===== config.mk =====
export PLATFORM = asap7
export DESIGN_NAME = div_ctrl
export DESIGN_NICKNAME = d
export VERILOG_FILES = /design/src/rtl/div_ctrl.sv
export SDC_FILE = /design/constraint.sdc
export NUM_CORES = 1
export LEC_CHECK = 0
export ABC_AREA = 1
export CORE_MARGIN = 2
export CORE_UTILIZATION = 57
export CORNER = BC
export DETAILED_ROUTE_END_ITERATION = 8
export DONT_BUFFER_PORTS = 1
export GPL_TIMING_DRIVEN = 0
export PLACE_DENSITY = 0.78
export SLEW_MARGIN = 20
export SYNTH_ARGS = -nofsm -noshare
export SYNTH_HDL_FRONTEND = slang
export SYNTH_SLANG_ARGS = --single-unit

===== constraint.sdc =====
# times in ps, capacitances in fF
create_clock -name clk -period 163 [get_ports clk]
set_clock_uncertainty 5 [all_clocks]
set_input_delay 32.6 -clock clk [delete_from_list [all_inputs] [get_ports clk]]
set_output_delay 32.6 -clock clk [all_outputs]
set_load 1 [all_outputs]

===== src/rtl/div_ctrl.sv =====
// div_ctrl: sequencing stage between EX and an iterative divider.
// It accepts DIV/DIVU from EX, latches and holds the operands, and drives the
// divider's level start. It stalls the pipeline while the divider runs, then
// captures quotient/remainder and issues one HI/LO write. Divide-by-zero,
// flush and a watchdog abort are also handled here.
//
// Ports:
//   clk, rst                     clock, synchronous active-high reset
//   div_op, div_signed           DIV/DIVU request from EX (held while stalled)
//   op_a, op_b                   dividend / divisor from EX
//   flush                        kill the in-flight divide (no HI/LO write)
//   div_done                     one-cycle done pulse from the divider
//   div_quotient, div_remainder  divider results
//   div_start                    level start to the divider
//   div_sign, div_a, div_b       latched operands, held stable for the divider
//   stall_req                    freeze IF/ID/EX
//   hilo_we                      one-cycle HI/LO write strobe
//   hi_wdata, lo_wdata           remainder / quotient to HI / LO
//   timeout_err                  sticky watchdog-abort flag, cleared by rst
module div_ctrl #(
    parameter int TIMEOUT = 40
) (
    input  logic        clk,
    input  logic        rst,
    input  logic        div_op,
    input  logic        div_signed,
    input  logic [31:0] op_a,
    input  logic [31:0] op_b,
    input  logic        flush,
    input  logic        div_done,
    input  logic [31:0] div_quotient,
    input  logic [31:0] div_remainder,
    output logic        div_start,
    output logic        div_sign,
    output logic [31:0] div_a,
    output logic [31:0] div_b,
    output logic        stall_req,
    output logic        hilo_we,
    output logic [31:0] hi_wdata,
    output logic [31:0] lo_wdata,
    output logic        timeout_err
);

    localparam int WD_W = $clog2(TIMEOUT + 1);

    typedef enum logic [1:0] {
        IDLE,
        BUSY,
        WB
    } state_t;

    state_t          state;
    state_t          next_state;
    logic [WD_W-1:0] wdog;
    logic            accept;
    logic            div_by_zero;
    logic            capture;
    logic            abort;
    logic            wd_expire;

    assign accept      = (state == IDLE) && div_op && !flush;
    assign div_by_zero = (op_b == 32'd0);
    // The counter holds the number of BUSY cycles already completed, so this
    // fires during the TIMEOUT-th BUSY cycle.
    assign wd_expire   = (wdog == WD_W'(TIMEOUT - 1));

    always_comb begin
        next_state = state;
        div_start  = 1'b0;
        stall_req  = 1'b0;
        hilo_we    = 1'b0;
        capture    = 1'b0;
        abort      = 1'b0;
        case (state)
            IDLE: begin
                stall_req = div_op && !flush;
                if (accept) begin
                    next_state = div_by_zero ? WB : BUSY;
                end
            end
            BUSY: begin
                stall_req = 1'b1;
                // Start drops combinationally in the done cycle so the
                // divider never runs an extra iteration.
                div_start = !div_done && !flush;
                if (flush) begin
                    next_state = IDLE;
                end else if (div_done) begin
                    capture    = 1'b1;
                    next_state = WB;
                end else if (wd_expire) begin
                    abort      = 1'b1;
                    next_state = IDLE;
                end
            end
            WB: begin
                hilo_we    = !flush;
                next_state = IDLE;
            end
            default: next_state = IDLE;
        endcase
    end

    always_ff @(posedge clk) begin
        if (rst) begin
            state       <= IDLE;
            div_sign    <= 1'b0;
            div_a       <= 32'd0;
            div_b       <= 32'd0;
            hi_wdata    <= 32'd0;
            lo_wdata    <= 32'd0;
            wdog        <= '0;
            timeout_err <= 1'b0;
        end else begin
            state <= next_state;
            if (accept) begin
                div_a    <= op_a;
                div_b    <= op_b;
                div_sign <= div_signed;
                wdog     <= '0;
                // Divide-by-zero bypasses the divider with fixed results.
                if (div_by_zero) begin
                    lo_wdata <= 32'hFFFF_FFFF;
                    hi_wdata <= op_a;
                end
            end
            if (state == BUSY) begin
                wdog <= wdog + WD_W'(1);
            end
            if (capture) begin
                lo_wdata <= div_quotient;
                hi_wdata <= div_remainder;
            end
            if (abort) begin
                timeout_err <= 1'b1;
            end
        end
    end

endmodule


==> summary.txt, run 1 <==
CTS
  • TritonCTS sink count: 138
  • Clk slew on worst S/H paths: ~12 ps
  • TritonCTS Buffers: 17
  • Clk root buf: BUFx4
  • Clk buf depth: 2
  • Clk Latency, worst-skew pair: 61 ps
  • Htree depth: 4
  • CTS tree: built

Critical path
  • Crit path largest cell delay: 42 ps
  • Max FO, Critical Path: 10
  • CP max-delay cell: DFFHQNx1
  • RR Startpoint: state[1]
  • Crit path kind: register to register
  • R2r setup slk: -34 ps
  • CP Capture Point: hi_wdata[10]
  • Critical path endpoint category: register
  • CP Data Required Time: 214 ps
  • WP data arrival: 248 ps
  • Startpoint Class: register
  • Critical Path Start: state[1]
  • Reg2reg end: hi_wdata[10]
  • FF-to-FF path depth: 9
  • CP Cell Sequence: INVx2, OR4x1, BUFx6f, INVx6, AOI21x1, BUFx6f, BUFx12f, NAND2x1, AOI21x1

Synthesis
  • Sequential area share after synthesis: 41.8%
  • Yosys warns: 1
  • Largest cells by area after synthesis: DFFHQNx1 42%, OA21x2 14%, OAI21x1 12%, AOI21x1 8.0%, INVx1 7.8%
  • Asr flop ratio synth: 0%
  • Synthesized Nets: 923
  • Yosys reg bits: about 140
  • Post-synth cell types: 19
  • Synth cell count leaders: 172 x INVx1, 138 x DFFHQNx1, 131 x OA21x2
  • Average cell area after synthesis: 0.122 um^2
  • Synthesized cell area: 96.2 um^2
  • Cell taking the most area after synthesis: DFFHQNx1
  • Most frequent cell after synthesis: INVx1
  • Post-synthesis cell count: 789
  • Share of the synthesized area in the top cell type: 41.8%
  • Top_reg_cell synth: DFFHQNx1

GRT
  • Gr usage total: 11.3%
  • Global-route wire length before repair: 4090 um
  • Largest net degree at the start of global routing: 17
  • Vias in the first global route: 7556
  • Total congestion overflow: 0

Die
  • Rows: 47
  • Initial core utilization: 58.7%
  • Die area: 289 um^2
  • Chip Height: 17.0 um
  • Die X: approximately 17 um
  • Core footprint: about 160 um^2
  • # IOs: 267

Route
  • Detailed Route WL: 3380 um
  • M4 routed WL: 466 um
  • Initial DRC Count: 102
  • Drt pass-1 iters: 4
  • Routed length on M3: 1690 um
  • Post-route DRC: 0
  • M2 Routed Length: approximately 940 um
  • Vias per cell: approximately 6.9
  • WL/cell: 2.57 um
  • Post-DRT Antenna Nets: 0
  • Via count: roughly 9000

Finish
  • Fin nets: 1341
  • Post-route cell area: 140 um^2
  • N_diodes: 0
  • Share of cells above drive strength 1: 53.0%
  • Area Overhead vs Synth: 45.3%
  • Layout Cells excl Fill: between 1000 and 1500

Run
  • Max-Cap Viols: 0

Status
  • Outcome: finished, violations left
  • Failing checks: negative setup slack

STA
  • Hold Vio Cnt, Final: 0
  • RSZ-0062 raised after global routing: yes
  • Fin worst setup slack: -34.5 ps
  • FMAX: between 5 and 6 GHz
  • Tcrit/Tclk final: 121%
  • Least-Margin Pin Slew: 58.0 ps
  • Setup violations, final: 125
  • Minimum clock period: 197 ps
  • Final slew viol count: 0
  • Slew margin rel.: 81.9%

Power and ir drop
  • LEAKAGE: 94.0 nW
  • Worst vdd rail ir drop: 9.77 mV
  • Power Density: around 24000 nW/um^2
  • Total power: 3.32 mW

Place
  • GPL Wtd Cong: 0.594
  • Placed cells: between 800 and 900
  • Area after DPL: 99.9 um^2
  • DP Wirelength: between 1500 and 2000 um
  • Port Buffers: 0

Hold path
  • Hold Crit Class: input port to register
## how the worst min path moves through the flow
stage | from | endpoint | slack, ps | depth (start not counted)
finish | div_remainder[24] | hi_wdata[24] | 0.8 | 6
floorplan | lo_wdata[0] | lo_wdata[0] | 30 | 1
detailed placement | div_quotient[26] | lo_wdata[26] | 31 | 2
CTS | div_quotient[10] | lo_wdata[10] | -21 | 3
global route | div_remainder[14] | hi_wdata[14] | -0.2 | 6
global placement | lo_wdata[6] | lo_wdata[6] | 31 | 1
## kinds of logic after synthesis
| kind of cell | Yosys count | share of synthesized area [%] |
|---|---|---|
| AOI/OAI and AO/OA | 303 | 34.7 |
| buffers and inverters | 229 | 12.5 |
| DFF | 138 | 41.8 |
| and+or+nand+nor | 119 | 11.0 |
## where the power goes
part | internal (mW) | switching, mW | total [mW] | leakage, nW
registers | 1.35 | 0.0223 | 1.38 | 22.6
clock network | 0.756 | 0.548 | 1.30 | 4.56
logic | 0.346 | 0.294 | 0.640 | 66.8
## metal layers
metal | part of all wire, % | vias up | GRT usage, %
M7 | 0.33 | - | 0
M6 | 0 | 4 | 0
M5 | 8.1 | 4 | 5.59
M4 | 14 | 208 | 6.47
M3 | 50 | 869 | 22.8
M2 | 28 | 4653 | 20.6
M1 | - | 3305 | -
## registers in the layout (all words and copies together), names as in the netlist
register	flops
state	2
timeout_err	1
lo_wdata	32
div_b	32
hi_wdata	32
div_a	32
wdog	6
div_sign	1
## critical path, delay by kind of cell, from the launching register on
family	cells	cell delay, ps
buffers and inverters	5	77
flip-flops	1	42
AO/OA/AOI/OAI	2	22
AND/OR/NAND/NOR	2	39
## what timing repair did
action,in CTS,in global routing
hold endpoints to repair,131,116
hold buffers,189,172
pin swaps,9,12
setup buffers,21,13
cloned,7,3
gates resized for setup,86,36
endpoints found under the setup margin,133,136
## per-stage QoR
stage | utilization [%] | setup slack [ps] | TNS, ps | hold slack, ps
detailed placement | 61.0 | -37.1 | -3972 | 31.0
global route | 85.3 | -40.0 | -3212 | -0.194
floorplan | - | -18.8 | -1940 | 30.1
global placement | 61.0 | -36.6 | -3862 | 30.9
CTS | 76.4 | -29.2 | -2552 | -21.3
finish | 85.3 | -34.5 | -2633 | 0.828
## area by class of cell
class	count	area, um^2
repair buffers	401	31.9
inverters	176	7.84
plain buffers	51	6.91
clock buffers	24	4.37
fillers	552	24.0
clock inverters	8	0.685
multi-input cells	422	45.0
flip-flops and latches	138	40.3
well taps	94	2.74
## cells in the final DEF (no fill, tap or decap), types with 4 or more instances in the layout
cell type,netlist,final
BUFx2,42,378
AOI21x1,66,66
BUFx4f,0,8
NAND2x2,0,11
NOR2x1,27,26
OAI21x1,97,97
INVx1,172,171
INVx3,0,6
DFFHQNx1,138,137
BUFx12f,0,18
AND2x2,4,4
BUFx6f,4,26
BUFx10,0,16
NAND2x1,80,69
OA21x2,131,131
OA211x2,4,4
BUFx3,7,27
Power figures use the tool's default switching activity.
==> run 2, diff against run 1 <==
--- a/config.mk
+++ b/config.mk
@@ -12,6 +12,7 @@
 export DETAILED_ROUTE_END_ITERATION = 8
 export DONT_BUFFER_PORTS = 1
 export GPL_TIMING_DRIVEN = 0
+export MAX_ROUTING_LAYER = M5
 export PLACE_DENSITY = 0.78
 export SLEW_MARGIN = 20
 export SYNTH_ARGS = -nofsm -noshare
==> run 2 against run 1 <==
  * The run still ends with negative setup slack unresolved
  * Worst setup slack better by 2.7 ps
  * Register-to-register slack better by 3 ps
  * Via count down 1.1%
  * Wire length down 0.59%
  * Core utilization grew 0.18 points
  * Hold slack better by 1.3 ps
  * Sequential share of layout area fell by 0.060 points
  * Total power fell by 0.11%
  * Global-route usage increased by 3.5 points
  * Clock power barely moved
  * Non-clock buffer count did not move
  * Largest power group unchanged
==> summary.txt, run 2 (synthesis results as in run 1) <==
STA
  • Least-Margin Pin Slew: 55.4 ps (-2.52 ps)
  • Setup violations, final: 125 (unchanged)
  • FMAX: 5.13 GHz (+1.4%)
  • Final hold slack: 2.12 ps (+1.29 ps)
  • Minimum clock period: 195 ps (-2.66 ps)
  • Slew margin rel.: 82.7% (+0.79 points)
  • Hold Vio Cnt, Final: 0 (unchanged)
  • Final slew viol count: 0 (unchanged)
  • Fin worst setup slack: -31.8 ps (+2.66 ps)
  • RSZ-0062 raised after global routing: yes
  • Tcrit/Tclk final: 120% (-1.6 points)

Finish
  • N_diodes: 0 (unchanged)
  • Area Overhead vs Synth: 45.6%
  • Fin nets: 1341 (unchanged)
  • Final core utilization: 85.5% (+0.18 points)
  • Most common cell after layout, fill and taps aside: BUFx2
  • Layout Cells excl Fill: 1314 (unchanged)
  • Most frequent cells in the layout: 378 x BUFx2, 171 x INVx1, 137 x DFFHQNx1, 131 x OA21x2, 97 x OAI21x1
  • Share of cells above drive strength 1: 53.4% (+0.49 points)

Critical path
  • Worst path bufs/invs: 5 (unchanged)
  • CP Cell Sequence: INVx2, OR4x1, BUFx6f, INVx6, AOI21x1, BUFx6f, BUFx12f, NAND2x1, AOI21x1
  • Startpoint Class: register
  • CP top delay family: buffers and inverters
  • CP Data Required Time: 214 ps (about the same)
  • Cell count along the critical path: 9 (unchanged)
  • FF-to-FF path depth: 9 (unchanged)
  • CP max-delay cell: DFFHQNx1
  • Crit path largest cell delay: 42 ps (about the same)
  • Crit path kind: register to register
  • Max FO, Critical Path: 10 (unchanged)
  • WP data arrival: 246 ps (-3 ps)
  • Critical path endpoint category: register

Route
  • Vias per cell: 6.81 (-1.1%)
  • Detailed Route WL: 3360 um (-0.59%)
  • Initial DRC Count: 133 (+30%)
  • Drt pass-1 iters: 4 (unchanged)
  • M4 routed WL: 424 um (-9.0%)
  • Routed length on M3: 1650 um (-2.4%)
  • Post-DRT Antenna Nets: 0 (unchanged)
  • Post-route DRC: 0 (unchanged)
  • M2 Routed Length: 996 um (+6.1%)
  • WL/cell: 2.56 um (-0.59%)
  • Via count: 8945 (-1.1%)

Power and ir drop
  • Total power: 3.32 mW (-0.11%)
  • LEAKAGE: 94.2 nW (+0.25%)
  • Worst vdd rail ir drop: 9.54 mV (-2.3%)
  • Power Density: 23700 nW/um^2 (-0.32%)

GRT
  • Total congestion overflow: 0 (unchanged)
  • Global-route wire length before repair: 4100 um (+0.22%)
  • Largest net degree at the start of global routing: 17 (unchanged)
  • Gr usage total: 14.9% (+3.5 points)
  • Vias in the first global route: 7656 (+1.3%)

CTS
  • Clk slew on worst S/H paths: 11 ps (about the same)
  • TritonCTS Buffers: 17 (unchanged)
  • Clk buf depth: 2 (unchanged)
  • CTS tree: built
  • TritonCTS sink count: 138 (unchanged)
  • Htree depth: 4 (unchanged)
  • Clk Latency, worst-skew pair: 61 ps (about the same)
  • Clk root buf: BUFx4

Run
  • Max-Cap Viols: 0 (unchanged)

Hold path
  • Hold Crit Class: input port to register
  • WHS Path Cells: 6 (unchanged)

Die
  • Die area: 289 um^2 (unchanged)
  • Die X: 17.0 um (unchanged)
  • Chip Height: 17.0 um (unchanged)
  • Initial core utilization: 58.7% (unchanged)
  • Rows: 47 (unchanged)
  • # IOs: 267 (unchanged)
  • Core footprint: 164 um^2 (unchanged)

Status
  • Failing checks: negative setup slack
  • Outcome: finished, violations left

Place
  • DP Wirelength: 1970 um (unchanged)
  • Placement Setup Slack: -37.2 ps (-0.105 ps)
  • Placed cells: 883 (unchanged)
  • GPL Wtd Cong: 0.652 (+9.7%)
  • Port Buffers: 0 (unchanged)
[run 2: cell count changes in the layout (fill, tap and decap cells not counted)]
cell and delta:
BUFx6f +1, BUFx4f +2, NAND2x2 +6, BUFx3 -2, NAND2x1 -6, BUFx12f -1
[run 2: per-stage QoR]
stage,instance area (um^2),setup TNS (ps)
floorplan,97.1,-1940
global placement,99.9,-3871
detailed placement,99.9,-3981
CTS,126,-2549
global route,140,-3252
finish,140,-2634
[run 2: area by class of cell]
type,instances,area [um^2]
repair buffers,401,31.9
plain buffers,51,6.91
clock inverters,8,0.685
well taps,94,2.74
flip-flops and latches,138,40.3
fillers,547,23.7
inverters,176,7.84
multi-input cells,422,45.4
clock buffers,24,4.37
[run 2: per-layer routing]
metal	part of all wire [%]	track usage, %
M7	0	-
M6	0	-
M5	8.7	5.90
M4	13	6.21
M3	49	22.8
M2	30	21.1
[run 2: path summary, 6_finish.rpt]
kind,from,to,slack (ps)
max,state[1],hi_wdata[4],-32
min,div_remainder[16],hi_wdata[16],2
max reg2reg,state[1],hi_wdata[4],-32
min reg2reg,lo_wdata[23],lo_wdata[23],32
[run 2: where the power goes]
| part | leakage [nW] | internal, mW | switching, mW | total, mW |
|---|---|---|---|---|
| combinational | 67.0 | 0.346 | 0.294 | 0.640 |
| clock | 4.56 | 0.756 | 0.544 | 1.30 |
| sequential | 22.6 | 1.35 | 0.0222 | 1.38 |
[run 2: tightest hold or removal path, stage by stage]
cell,delay [ps]
BUFx2,10
INVx1,4
BUFx2,12
OAI21x1,7
OAI21x1,6
AOI21x1,6
[run 2: what timing repair did]
item,in CTS,in global routing
gates resized for setup,91,36
endpoints found under the hold margin,131,115
setup buffers,22,11
hold buffers,191,170
pin swaps,9,12
setup endpoints to repair,133,136
gates cloned,8,3
==> run 3, diff against run 2 <==
--- a/config.mk
+++ b/config.mk
@@ -14,6 +14,7 @@
 export GPL_TIMING_DRIVEN = 0
 export MAX_ROUTING_LAYER = M5
 export PLACE_DENSITY = 0.78
+export REMOVE_ABC_BUFFERS = 1
 export SLEW_MARGIN = 20
 export SYNTH_ARGS = -nofsm -noshare
 export SYNTH_HDL_FRONTEND = slang
==> run 3 against run 2 <==
  * The flow finishes with violations (negative hold slack, negative setup slack)
  * Sequential share of layout area up 0.60 points
  * Clock-buffer cell count is 1 higher
  * Global-route usage is 0.72 points higher
  * Cell count fell by 7.4%
  * Non-clock buffer count fell by 101
  * Sequential cell count stayed put
  * Critical path type unchanged
  * Largest power group is now the clock network
==> summary.txt, run 3 (synthesis results as in run 1) <==
GRT
  • Global-route wire length before repair: 4240 um (+3.4%)
  • Gr usage total: 15.6% (+0.72 points)
  • Total congestion overflow: 0 (unchanged)
  • Largest net degree at the start of global routing: 52 (+35)
  • Vias in the first global route: 7574 (-1.1%)

Power and ir drop
  • Total power: 3.47 mW (+4.6%)
  • Worst vdd rail ir drop: 10.4 mV (+8.6%)
  • Power Density: 25300 nW/um^2 (+6.8%)
  • LEAKAGE: 95.5 nW (+1.4%)

Route
  • Routed length on M3: 1620 um (-1.6%)
  • Drt pass-1 iters: 4 (unchanged)
  • M4 routed WL: 429 um (+1.2%)
  • Detailed Route WL: 3310 um (-1.6%)
  • M2 Routed Length: 931 um (-6.5%)
  • Initial DRC Count: 173 (+30%)
  • Vias per cell: 7.17 (+5.3%)
  • Via count: 8723 (-2.5%)
  • Post-DRT Antenna Nets: 0 (unchanged)
  • WL/cell: 2.72 um (+6.3%)
  • Post-route DRC: 0 (unchanged)

Critical path
  • CP Data Required Time: 214 ps (about the same)
  • Critical path endpoint category: register
  • Max FO, Critical Path: 14 (+4)
  • Startpoint Class: register
  • Crit path kind: register to register
  • WP data arrival: 264 ps (+18 ps)

STA
  • Final hold slack: -34.3 ps (-36.4 ps)
  • Slew margin rel.: 69.6% (-13 points)
  • RSZ-0062 raised after global routing: yes
  • Setup_tns: -4741 ps (-2107 ps)
  • Hold Vio Cnt, Final: 34 (+34)
  • Least-Margin Pin Slew: 97.2 ps (+41.7 ps)
  • Minimum clock period: 212 ps (+17.6 ps)
  • FMAX: 4.71 GHz (-8.3%)
  • Fin worst setup slack: -49.5 ps (-17.6 ps)
  • Final slew viol count: 0 (unchanged)
  • Setup violations, final: 135 (+8.0%)
  • Tcrit/Tclk final: 130% (+11 points)

Finish
  • Layout Cells excl Fill: 1217 (-7.4%)
  • Share of cells above drive strength 1: 50.4% (-3.0 points)
  • Most frequent cells in the layout: 292 x BUFx2, 170 x INVx1, 137 x DFFHQNx1, 131 x OA21x2, 97 x OAI21x1
  • Most common cell after layout, fill and taps aside: BUFx2
  • Area Overhead vs Synth: 42.6%
  • N_diodes: 0 (unchanged)
  • Fin nets: 1245 (-7.2%)
  • Post-route cell area: 137 um^2 (-2.0%)

Die
  • Initial core utilization: 58.7% (unchanged)
  • Rows: 47 (unchanged)
  • # IOs: 267 (unchanged)
  • Chip Height: 17.0 um (unchanged)
  • Core footprint: 164 um^2 (unchanged)
  • Die X: 17.0 um (unchanged)
  • Die area: 289 um^2 (unchanged)

CTS
  • TritonCTS sink count: 138 (unchanged)
  • Clk slew on worst S/H paths: 12 ps (about the same)
  • CTS tree: built
  • Clk Latency, worst-skew pair: 63 ps (+2 ps)
  • Htree depth: 4 (unchanged)
  • Clk buf depth: 2 (unchanged)
  • TritonCTS Buffers: 17 (unchanged)
  • Clk root buf: BUFx4

Run
  • Max-Cap Viols: 0 (unchanged)

Hold path
  • Hold Crit Class: input port to register

Status
  • Failing checks: negative hold slack, negative setup slack
  • Outcome: finished, violations left

Place
  • DP Wirelength: 1770 um (-10%)
  • Area after DPL: 98.3 um^2 (-1.6%)
  • Placed cells: 843 (-4.5%)
  • Port Buffers: 0 (unchanged)
  • GPL Wtd Cong: 0.605 (-7.2%)
run 3: cell types whose count changed in the layout (fill, tap and decap cells not counted), moves of 4 or more:
cell     previous run  this run
BUFx8               0         4
BUFx16f             0        12
BUFx6f             27         9
NAND2x2            17        27
BUFx4f             10         3
BUFx3              25        16
BUFx2             378       292
NAND2x1            63        53
run 3: power by group:
group	total (mW)	leakage [nW]	switching, mW	internal (mW)
Clock	1.50	5.54	0.550	0.951
Combinational	0.594	67.3	0.279	0.315
Sequential	1.38	22.6	0.0219	1.35
Total	3.47	95.5	0.851	2.62
run 3: area by class of cell:
cell class	instances	area, um^2
Inverter	176	8.56
Multi-Input combinational cell	422	45.9
Tap cell	94	2.74
Clock inverter	6	0.510
Timing Repair inverter	5	0.758
Timing Repair Buffer	351	33.1
Sequential cell	138	40.3
Fill cell	517	26.6
Clock buffer	25	5.37
run 3: path summary, 6_finish.rpt:
path / start / end / slack, ps / cells past startpoint
hold reg to reg: lo_wdata[10] / lo_wdata[10] / 31 / 1
hold / removal: rst / hi_wdata[22] / -34 / 1
setup / recovery: state[0] / hi_wdata[5] / -49 / 8
setup reg to reg: state[0] / hi_wdata[5] / -49 / 8
run 3: repair_timing:
action / CTS / global route
setup buffers: 27 / 9
hold endpoints to repair: 131 / 87
pin swaps: 20 / 20
setup endpoints to repair: 136 / 136
hold buffers: 185 / 106
resized for setup: 106 / 25
gates cloned: 17 / 2
run 3: through the flow:
| stage | worst slack (ps) | util (%) |
|---|---|---|
| 2_1_floorplan | -698 | - |
| 5_1_grt | -51.3 | 83.8 |
| 3_5_place_dp | -253 | 60.0 |
| 4_1_cts | -38.3 | 77.9 |
| 3_3_place_gp | -847 | 57.8 |
| 6_report | -49.5 | 83.8 |
run 3: routing by layer:
| metal | vias to the layer above | GRT usage [%] | part of all wire [%] |
|---|---|---|---|
| M4 | 230 | 5.91 | 13 |
| M7 | - | - | 0 |
| M1 | 3112 | - | - |
| M2 | 4566 | 21.8 | 28 |
| M3 | 815 | 23.6 | 49 |
| M6 | 0 | - | 0 |
| M5 | 0 | 7.66 | 9.8 |
run 3: worst max-delay path, stage by stage (launching register included):
cell and delay (ps):
DFFHQNx2 48, OR4x2 46, BUFx16f 23, CKINVDCx16 6, AOI21x1 8, BUFx3 20, BUFx16f 19, NAND2x2 11
AOI21x1 7
